`config.mk`:
```
export PLATFORM = asap7
export DESIGN_NAME = multi_cycle_controller
export DESIGN_NICKNAME = d
export VERILOG_FILES = /design/src/rtl/multi_cycle_controller.sv
export SDC_FILE = /design/constraint.sdc
export NUM_CORES = 1
export LEC_CHECK = 0
export BUFFER_PORTS_ARGS = -buffer_cell BUFx2_ASAP7_75t_R
export CAP_MARGIN = 20
export CORE_MARGIN = 1
export CORE_UTILIZATION = 56
export CORNER = WC
export CTS_CLUSTER_SIZE = 20
export DETAILED_ROUTE_END_ITERATION = 10
export PLACE_DENSITY = 0.91
export SLEW_MARGIN = 20
export SYNTH_ARGS = -nofsm -noshare
export SYNTH_HDL_FRONTEND = slang
export SYNTH_SLANG_ARGS = --single-unit
```
`constraint.sdc`:
```
# times in ps, capacitances in fF
create_clock -name clk -period 880 [get_ports clk]
set_input_delay 0 -clock clk [delete_from_list [all_inputs] [get_ports clk]]
set_output_delay 0 -clock clk [all_outputs]
set_load 1 [all_outputs]
```
`src/rtl/multi_cycle_controller.sv`:
```
`default_nettype none
// ============================================================================
// Module      : multi_cycle_controller
// Description : Main control FSM of the multi-cycle datapath. Sequences
//               fetch/decode/execute/memory/writeback, drives the ALU op and
//               operand selects, resolves branches from the ALU zero/negative
//               flags and handshakes with the shared memory via mem_ready.
//               Optional macro CTRL_INSTR_CNT_EN adds the retired-instruction
//               counter output instr_count.
// Revision    : 1.0 - initial release
// ============================================================================
module multi_cycle_controller #(
    parameter int OPCODE_W = 4
`ifdef CTRL_INSTR_CNT_EN
    ,
    parameter int CNT_W    = 32
`endif
) (
    input  logic                clk,
    input  logic                rst_n,
    input  logic [OPCODE_W-1:0] opcode,
    input  logic                zer_flag,
    input  logic                neg_flag,
    input  logic                mem_ready,
    output logic                mem_read,
    output logic                mem_write,
    output logic                i_or_d,
    output logic                ir_write,
    output logic                reg_write,
    output logic                reg_dst,
    output logic                mem_to_reg,
    output logic                alu_src_a,
    output logic [1:0]          alu_src_b,
    output logic [1:0]          alu_op,
    output logic [1:0]          pc_src,
    output logic                pc_write,
    output logic                illegal_op
`ifdef CTRL_INSTR_CNT_EN
    ,
    output logic [CNT_W-1:0]    instr_count
`endif
);

    localparam logic [OPCODE_W-1:0] c_OP_ADD  = OPCODE_W'(0);
    localparam logic [OPCODE_W-1:0] c_OP_SUB  = OPCODE_W'(1);
    localparam logic [OPCODE_W-1:0] c_OP_AND  = OPCODE_W'(2);
    localparam logic [OPCODE_W-1:0] c_OP_OR   = OPCODE_W'(3);
    localparam logic [OPCODE_W-1:0] c_OP_ADDI = OPCODE_W'(4);
    localparam logic [OPCODE_W-1:0] c_OP_LW   = OPCODE_W'(5);
    localparam logic [OPCODE_W-1:0] c_OP_SW   = OPCODE_W'(6);
    localparam logic [OPCODE_W-1:0] c_OP_BZ   = OPCODE_W'(7);
    localparam logic [OPCODE_W-1:0] c_OP_BN   = OPCODE_W'(8);
    localparam logic [OPCODE_W-1:0] c_OP_JMP  = OPCODE_W'(9);

    typedef enum logic [3:0] {
        S_FETCH    = 4'd0,
        S_DECODE   = 4'd1,
        S_EXEC_R   = 4'd2,
        S_WB_R     = 4'd3,
        S_EXEC_I   = 4'd4,
        S_WB_I     = 4'd5,
        S_MEM_ADDR = 4'd6,
        S_MEM_RD   = 4'd7,
        S_MEM_WB   = 4'd8,
        S_MEM_WR   = 4'd9,
        S_BRANCH   = 4'd10,
        S_JUMP     = 4'd11
    } state_t;

    state_t                r_state;
    state_t                w_next;
    logic [OPCODE_W-1:0]   r_opcode;

    // State register; reset parks the FSM in FETCH.
    always_ff @(posedge clk or negedge rst_n) begin
        if (!rst_n) begin
            r_state <= S_FETCH;
        end else begin
            r_state <= w_next;
        end
    end

    // Capture the opcode in DECODE so later states never re-sample the IR field.
    always_ff @(posedge clk or negedge rst_n) begin
        if (!rst_n) begin
            r_opcode <= '0;
        end else if (r_state == S_DECODE) begin
            r_opcode <= opcode;
        end
    end

    // Next-state and Moore/Mealy control outputs; reset forces every output low.
    always_comb begin
        w_next     = r_state;
        mem_read   = 1'b0;
        mem_write  = 1'b0;
        i_or_d     = 1'b0;
        ir_write   = 1'b0;
        reg_write  = 1'b0;
        reg_dst    = 1'b0;
        mem_to_reg = 1'b0;
        alu_src_a  = 1'b0;
        alu_src_b  = 2'b00;
        alu_op     = 2'b00;
        pc_src     = 2'b00;
        pc_write   = 1'b0;
        illegal_op = 1'b0;

        case (r_state)
            S_FETCH: begin
                // PC+4 is computed every cycle but only committed with the fetch.
                mem_read  = 1'b1;
                alu_src_b = 2'b01;
                ir_write  = mem_ready;
                pc_write  = mem_ready;
                if (mem_ready) begin
                    w_next = S_DECODE;
                end
            end
            S_DECODE: begin
                // Speculatively form the branch target into ALUOut.
                alu_src_b = 2'b11;
                case (opcode)
                    c_OP_ADD, c_OP_SUB, c_OP_AND, c_OP_OR: w_next = S_EXEC_R;
                    c_OP_ADDI:                             w_next = S_EXEC_I;
                    c_OP_LW, c_OP_SW:                      w_next = S_MEM_ADDR;
                    c_OP_BZ, c_OP_BN:                      w_next = S_BRANCH;
                    c_OP_JMP:                              w_next = S_JUMP;
                    default: begin
                        illegal_op = 1'b1;
                        w_next     = S_FETCH;
                    end
                endcase
            end
            S_EXEC_R: begin
                // R-type opcodes 0..3 map directly onto the ALU op encoding.
                alu_src_a = 1'b1;
                alu_op    = r_opcode[1:0];
                w_next    = S_WB_R;
            end
            S_WB_R: begin
                reg_write = 1'b1;
                reg_dst   = 1'b1;
                w_next    = S_FETCH;
            end
            S_EXEC_I: begin
                alu_src_a = 1'b1;
                alu_src_b = 2'b10;
                w_next    = S_WB_I;
            end
            S_WB_I: begin
                reg_write = 1'b1;
                w_next    = S_FETCH;
            end
            S_MEM_ADDR: begin
                alu_src_a = 1'b1;
                alu_src_b = 2'b10;
                w_next    = (r_opcode == c_OP_LW) ? S_MEM_RD : S_MEM_WR;
            end
            S_MEM_RD: begin
                mem_read = 1'b1;
                i_or_d   = 1'b1;
                if (mem_ready) begin
                    w_next = S_MEM_WB;
                end
            end
            S_MEM_WB: begin
                reg_write  = 1'b1;
                mem_to_reg = 1'b1;
                w_next     = S_FETCH;
            end
            S_MEM_WR: begin
                mem_write = 1'b1;
                i_or_d    = 1'b1;
                if (mem_ready) begin
                    w_next = S_FETCH;
                end
            end
            S_BRANCH: begin
                // Compare A-B; the flags of this very cycle decide the PC load.
                alu_src_a = 1'b1;
                alu_op    = 2'b01;
                pc_src    = 2'b01;
                pc_write  = ((r_opcode == c_OP_BZ) & zer_flag) |
                            ((r_opcode == c_OP_BN) & neg_flag);
                w_next    = S_FETCH;
            end
            S_JUMP: begin
                pc_src   = 2'b10;
                pc_write = 1'b1;
                w_next   = S_FETCH;
            end
            default: begin
                w_next = S_FETCH;
            end
        endcase

        // Requests and write enables must vanish the instant reset asserts.
        if (!rst_n) begin
            mem_read   = 1'b0;
            mem_write  = 1'b0;
            i_or_d     = 1'b0;
            ir_write   = 1'b0;
            reg_write  = 1'b0;
            reg_dst    = 1'b0;
            mem_to_reg = 1'b0;
            alu_src_a  = 1'b0;
            alu_src_b  = 2'b00;
            alu_op     = 2'b00;
            pc_src     = 2'b00;
            pc_write   = 1'b0;
            illegal_op = 1'b0;
        end
    end

`ifdef CTRL_INSTR_CNT_EN
    logic [CNT_W-1:0] r_instr_count;

    // Count every return to FETCH, illegal opcodes included; wraps naturally.
    always_ff @(posedge clk or negedge rst_n) begin
        if (!rst_n) begin
            r_instr_count <= '0;
        end else if ((r_state != S_FETCH) && (w_next == S_FETCH)) begin
            r_instr_count <= r_instr_count + CNT_W'(1);
        end
    end

    assign instr_count = r_instr_count;
`endif

endmodule
`default_nettype wire

```
==> results of run 1 <==
path summary, 6_finish.rpt:
kind / endpoint / slack (ps)
worst max register to register: r_state[0] / 447
worst min-delay path: r_opcode[2] / 8
worst max-delay path: reg_write / 410
min in group asynchronous: r_state[3] / 27
max in group asynchronous: r_opcode[0] / 822
worst min register to register: r_opcode[0] / 117
layout by cell type, fill, tap and decap left out, drive strengths merged:
cell type	instances
INV	11
NAND2	6
AO21	11
BUF	33
AND4	8
AND3	17
NOR2	8
OA211	3
OR3	1
OA33	1
AND2	5
OA21	9
AND5	3
DFFASRHQN	8
TIEHI	8
AO32	2
cells by family (layout without fill, tap and decap cells):
| family | count (synthesis) | after routing |
|---|---|---|
| AND/OR/NAND/NOR | 48 | 48 |
| AO/OA/AOI/OAI | 26 | 26 |
| buffers and inverters | 19 | 44 |
| flip-flops | 8 | 8 |
| other | 1 | 8 |
sequential cells by signal, summed over array words and instances (netlist names):
signal    flops
r_state       4
r_opcode      4
stage by stage:
| stage | area [sq um] | setup slack (ps) | utilization (%) | hold WS (ps) | power (mW) |
|---|---|---|---|---|---|
| global route | 14.4 | 391 | 74.5 | 5.58 | 0.0743 |
| detailed placement | 13.8 | 450 | 71.1 | 21.6 | 0.0652 |
| finish | 14.4 | 410 | 74.5 | 8.06 | 0.0712 |
| CTS | 14.4 | 411 | 74.5 | 7.42 | 0.0710 |
| global placement | 13.8 | 457 | 71.1 | 21.4 | 0.0647 |
| floorplan | 11.8 | 533 | - | -28.2 | 0.0616 |
critical path, stage by stage, from the launching register on:
cell	delay (ps)
DFFASRHQNx1_ASAP7_75t_R	160
INVx1_ASAP7_75t_R	87
AND2x2_ASAP7_75t_R	59
AO32x1_ASAP7_75t_R	48
AND2x2_ASAP7_75t_R	31
BUFx2_ASAP7_75t_R	29
final cells by class:
cell class | instances | area, sq um | area share, %
Tap cell | 32 | 0.933 | 6.47
Inverter | 11 | 0.510 | 3.54
Timing Repair Buffer | 30 | 2.19 | 15.2
Sequential cell | 8 | 3.03 | 21.0
Clock buffer | 3 | 0.219 | 1.52
Tie cell | 8 | 0.350 | 2.43
Multi-Input combinational cell | 74 | 7.19 | 49.8
power breakdown:
group / switching, mW / internal [mW] / total (mW)
sequential: 0.0104 / 0.0137 / 0.0242
combinational: 0.0174 / 0.0241 / 0.0416
clock: 0.00269 / 0.00270 / 0.00540
per-layer routing:
metal,GRT usage [%],vias to the layer above
M7,0,-
M6,0,0
M5,3.18,0
M4,2.40,11
M3,13.8,78
M2,16.9,513
M1,-,421
==> impl.org, run 1 <==
** Final layout
- Relative to the synthesized area, the layout overhead comes to 25.3%.
- Non-filler instance count after layout :: 166
- 0 antenna diodes ended up in the layout.
- Count of fill cells added during filler insertion :: 97
- Net count of the finished layout :: 145
- Fraction of final layout cells sized beyond drive strength 1 :: 39.6%

** Synthesis
- Simple-gate share of the synthesized area :: 39.8%
- For this run, the number of Yosys warnings is 1.
- Complex-gate fraction of the synthesized area :: 22.7%
- Counting every instance in the synthesized netlist gives 102.
- Most frequent cell after synthesis :: AND3x1_ASAP7_75t_R
- In this run the biggest area consumer among cell types represents 26.4% of the synthesized area.
- Post-synthesis sequential area ratio :: 26.4%
- Mean instance size in the synthesized netlist :: 0.113 sq um
- In the synthesized netlist the dominant register cell turns out to be DFFASRHQNx1_ASAP7_75t_R.
- Synth Register Bits :: 8
- By area the synthesized netlist is led by DFFASRHQNx1_ASAP7_75t_R 26%, AND3x1_ASAP7_75t_R 12%, AO21x1_ASAP7_75t_R 8.4%, OA21x2_ASAP7_75t_R 8.0%, AND4x1_ASAP7_75t_R 7.1%.
- Combined area of all synthesized cells :: 11.5 sq um
- The synthesized netlist devotes 0% of its cell area to XOR and XNOR gates.
- After synthesis, the netlist uses 20 different library cells.
- In the synthesized netlist, the cells that appear most often are 16 x AND3x1_ASAP7_75t_R, 11 x AO21x1_ASAP7_75t_R, 10 x INVx1_ASAP7_75t_R, 9 x OA21x2_ASAP7_75t_R.
- By area, the combinational part of the netlist is dominated by simple AND/OR/NAND/NOR gates.
- Library cell with the largest summed area after synthesis :: DFFASRHQNx1_ASAP7_75t_R
- Adder-cell share of the synthesized area :: 0%
- Async S/R FF share, synth :: 100%

** Route
- M3 Routed Length :: 115 um
- Remaining number of nets flagged by the antenna check after routing :: 0
- For this block, the routed nets add up to 237 um of wire.
- Detailed-routing wirelength on M2 :: 83 um
- The detailed router used layers up to and including M5.
- Detailed-routing iteration count for the pre-antenna-repair pass :: 3
- Length of routed M4 wiring :: 30 um
- For this run, design rule violations remaining after detail routing come to 0.
- The first routing iteration left 88 violations.
- After detailed routing, the average wire length per cell comes to 1.43 um.
- Via count normalized by instance count :: 6.16
- Via count :: 1,023

** STA
- Number of endpoints failing setup at the final stage :: 0
- Period Utilization, post-route :: 53.4%
- Number of hold violations in the final report :: 0
- Final min period :: 470 ps
- Final sum of negative setup slack :: 0 ps
- Between clock sinks in the finished design, the worst skew comes to 3.02 ps.
- Static timing analysis puts the maximum clock frequency at 2.13 GHz.
- The final number of max-transition violations is 0.
- For the pin with the worst max-slew slack, the measured transition is 206 ps.
- Headroom to the max-slew limit :: 35.7%
- Setup repair after global routing left no endpoint under its margin.

** Hold path
- Along the worst hold path, the cell count comes to 3.
- Hold path startpoint :: opcode[2]
- Hold Path Class :: in -> reg

** Floorplan
- Starting density of the core :: 59.4%
- During I/O placement, the number of pins put on the boundary was 25.
- In this run the core area contains 16 standard-cell rows.
- Die Footprint :: 42.7 sq um
- Horizontal die dimension :: 6.53 um
- Core ar. :: 19.4 sq um
- The die is 6.53 um tall.

** Run status
- Status :: completed

** Critical path
- Startpoint types :: register
- Data arrives at the worst endpoint at 470 ps.
- Worst setup startpoint :: r_state[1]
- Critical path data required time :: 880 ps
- The worst setup path is captured at an output pin.
- Of all nets on the critical path, the largest fanout is 15.
- The worst setup path is of the reg -> out kind.
- R2r startpoint :: r_state[0]
- Cell count of the worst reg-to-reg path :: 5

** Global routing
- Across every metal layer, demand over resource in global routing totals 7.42%.
- For this run the aggregate overflow at the end of global routing stands at 0.
- The via count of the first global-routing pass is 956.
- The first global-routing pass estimated 408 um of wire.
- Maximum number of pins on one net before global-route repair :: 19

** Clock tree
- Clock-pin slew was measured on the worst setup and hold paths at 23 ps.
- CTS saw 8 sinks.
- TritonCTS created 3 clock buffers.
- Maximum clock insertion buffer count :: 2
- Post-CTS repair changed the size of 0 cells.
- Setup repair bufs after CTS :: 0
- In this run the number of H-tree levels came out at 1.
- Skew-Pair Late Insertion Delay :: 55 ps
- TritonCTS built the clock tree.
- Clock tree synthesis selected as its root buffer the cell BUFx2_ASAP7_75t_R.
- Buffers inserted to repair hold after CTS numbered 6.

** Job
- Across the run, the number of max-cap violations was 0.

** Power
- For this design the static power due to leakage is 162 nW.
- PwrDens :: 4940 nW/um^2
- Worst vdd rail ir drop :: 1.42 mV

** Placed design
- Summed over all nets, the half-perimeter wirelength after detailed placement is 173 um.
- GP Congestion :: 0.469
- Placed cells :: 157
- Port buffering added 24 buffers.
No activity file was read; power rests on OpenSTA's default activity.
==> run 2, diff against run 1 <==
CORE_UTILIZATION = 47   (was 56)
PLACE_DENSITY = 0.82   (was 0.91)
clock period = 430 ps   (was 880 ps; I/O delays follow)
==> run 2 against run 1 <==
- worst setup slack worse by 390 ps
- critical path type unchanged
- clock skew up 0.53 ps
- flip-flop and latch count unchanged
==> impl.org, run 2 (synthesis results as in run 1) <==
** Critical path
- The delay of the slowest cell on the worst path came to 124 ps (-36 ps).
- Worst setup startpoint :: r_state[0]
- The most numerous cell type found on the critical path is BUFx2_ASAP7_75t_R.
- Cell-by-cell trace of the critical path :: BUFx2 -> AND3x1 -> AO21x1 -> AO32x1 -> AND2x2 -> BUFx2
- Critical Path End Type :: output pin
- Buf+Inv Stages, Crit Path :: 2 (unchanged)
- Cell count of the worst reg-to-reg path :: 6 (+1)
- In this run the critical register-to-register path is captured at r_state[1].
- The critical path required time is 430 ps (-450 ps).
- The top fanout value on the critical path is 7 (-8).
- Crit Path Category :: reg -> out
- On the critical path, the stage with the largest delay is an instance of DFFASRHQNx1_ASAP7_75t_R.
- Broken down by cell family, the worst path's largest delay share belongs to flip-flops.
- STA classifies the critical path startpoint as a register.
- R2r startpoint :: r_state[0]
- Slack of the worst reg-to-reg path :: 53 ps (-394 ps)
- The data arrival time at the worst-slack endpoint came to 414 ps (-56 ps).

** STA
- Setup repair after global routing left no endpoint under its margin.
- The final hold slack is 11.0 ps (+2.93 ps).
- Maximum clock skew at final layout :: 3.55 ps (+0.532 ps)
- Count of final max-slew check failures :: 0 (unchanged)
- Timing would allow up to 2.41 GHz.
- Post-route setup slack :: 15.9 ps (-394 ps)
- The number of hold-slack violations in the final timing report was 0 (unchanged).
- Period Utilization, post-route :: 96.3%
- Headroom to the max-slew limit :: 65.0% (+29 points)
- Number of endpoints failing setup at the final stage :: 0 (unchanged)
- Final min period :: 414 ps
- The worst-margin pin slew came to 112 ps (-93.9 ps).
- The final-layout setup total negative slack came to 0 ps (unchanged).

** Route
- The detailed-route via count came to 1,072 (+4.8%).
- The detailed-route vias per instance was 6.06 (-1.7%).
- The antenna violation net count after detailed routing came to 0 (unchanged).
- The number of search-and-repair iterations in the first detailed-routing pass was 2 (-1).
- First DRT Iteration DRCs :: 8 (-91%)
- The mean routed wirelength per cell was 1.47 um (+2.9%).
- Total DRC errors in the routed layout :: 0 (unchanged)
- Post-detailed-routing wire length :: 260 um (+9.7%)

** Final layout
- Post-layout util :: 63.3% (-11 points)
- Net count of the finished layout :: 152 (+4.8%)
- Biggest regs :: r_opcode x4, r_state x4
- Post-route cell area :: 15.1 sq um (+4.9%)
- Non-filler instance count after layout :: 177 (+6.6%)
- Fraction of final layout cells sized beyond drive strength 1 :: 42.6% (+3.0 points)
- Leaving out fill and tap cells, the most frequent cell in the layout is BUFx2_ASAP7_75t_R.
- The library cells used most frequently in the layout, excluding fill and tap cells, are 39 x BUFx2_ASAP7_75t_R, 16 x AND3x1_ASAP7_75t_R, 11 x AO21x1_ASAP7_75t_R, 10 x INVx1_ASAP7_75t_R, 9 x OA21x2_ASAP7_75t_R.
- Growth of design area from synthesis to finish :: 31.4%
- Antenna diode count :: 0 (unchanged)

** Clock tree
- The H-tree depth reported by CTS is 1 (unchanged).
- Clock tree synthesis selected as its root buffer the cell BUFx2_ASAP7_75t_R.
- The deepest clock path buffer count is 2 (unchanged).
- TritonCTS built the clock tree.
- The clock net sink count is 8 (unchanged).
- Number of CTS-inserted buffers :: 3 (unchanged)
- The clock-pin slew reported for the worst setup and hold paths after clock tree synthesis came to 23 ps (about the same).
- The clock insertion delay at the later pin of the skew report is 55 ps (about the same).

** Power
- The worst-case vdd ir drop is 3.69 mV (+160%).
- The power density over the cells was 10,100 nW/um^2 (+110%).
- Total chip power :: 0.153 mW (+120%)
- The static leakage was 171 nW (+5.7%).

** Placed design
- IO buf count :: 24 (unchanged)
- Placed cells :: 167 (+6.4%)
- The routability congestion estimate was 0.479 (+2.1%).
- The setup slack at placement is 55.2 ps (-395 ps).
- The cell area after placement is 14.4 sq um (+4.6%).
- The post-DP HPWL was 195 um (+13%).

** Global routing
- The via count of the first global-routing pass was 1,014 (+6.1%).
- The maximum number of pins on one net before global-route repair was 16 (-3).
- The global-route wire length before repair was 438 um (+7.4%).
- The overall track demand over capacity in global routing is 6.91% (-0.52 points).
- The residual overflow from global routing is 0 (unchanged).

** Floorplan
- The count of standard-cell rows came to 18 (+2).
- The die outline area was 48.3 sq um (+13%).
- IO Count :: 25 (unchanged)
- The y dimension of the die was 6.95 um (+6.4%).
- The placeable core region came to 23.9 sq um (+23%).
- Starting density of the core :: 48.2% (-11 points)
- The die boundary width is 6.95 um (+6.4%).

** Hold path
- The depth of the worst hold-timing path was 3 (unchanged).
- For hold timing, the worst endpoint is r_opcode[2].
- In this run the most critical hold path is launched from opcode[2].
- The path class of the tightest hold or removal check is in -> reg.

** Job
- Number of maximum-capacitance violations :: 0 (unchanged)

** Run status
- Status :: completed
-- run 2: how the worst max path moves through the flow --
stage | to | slack [ps] | cells after the start
2_1_floorplan | r_state[2] | 83 | 5
3_3_place_gp | reg_write | 58 | 7
3_5_place_dp | reg_write | 55 | 7
4_1_cts | reg_write | 16 | 6
5_1_grt | reg_write | 4 | 6
6_report | reg_write | 16 | 6
-- run 2: where the power goes --
| part | internal, mW | switching [mW] |
|---|---|---|
| Clock | 0.00553 | 0.00552 |
| Sequential | 0.0281 | 0.00992 |
| Combinational | 0.0541 | 0.0499 |
-- run 2: area by class of cell --
type                            count  area (sq um)
Sequential cell                     8          3.03
Fill cell                         154          8.76
Timing Repair Buffer               37          2.77
Clock buffer                        3         0.219
Tie cell                            8         0.350
Inverter                           11         0.510
Multi-Input combinational cell     74          7.19
Tap cell                           36          1.05
-- run 2: what timing repair did --
item | 4_1_cts | 5_1_grt
gates resized for setup | 0 | 0
hold buffers | 6 | 0
setup buffers | 1 | 0
setup endpoints to repair | 1 | 0
endpoints found under the hold margin | 12 | 0
-- run 2: metal layers --
| layer | wire length [um] | share of wire, % | track usage (%) | up-vias |
|---|---|---|---|---|
| M2 | 96 | 37 | 14.3 | 549 |
| M3 | 128 | 49 | 14.1 | 78 |
| M4 | 28 | 11 | 2.13 | 10 |
| M1 | - | - | - | 435 |
| M7 | 0 | 0 | 0 | - |
| M6 | 0 | 0 | 0 | 0 |
| M5 | 7 | 2.7 | 3.30 | 0 |
-- run 2: worst register-to-register path, stage delays in order, from the launching register on --
cell	delay (ps)
DFFASRHQNx1_ASAP7_75t_R	118
BUFx2_ASAP7_75t_R	58
NOR2x1_ASAP7_75t_R	28
AND3x1_ASAP7_75t_R	36
OA21x2_ASAP7_75t_R	49
NAND2x1_ASAP7_75t_R	26
OA21x2_ASAP7_75t_R	35
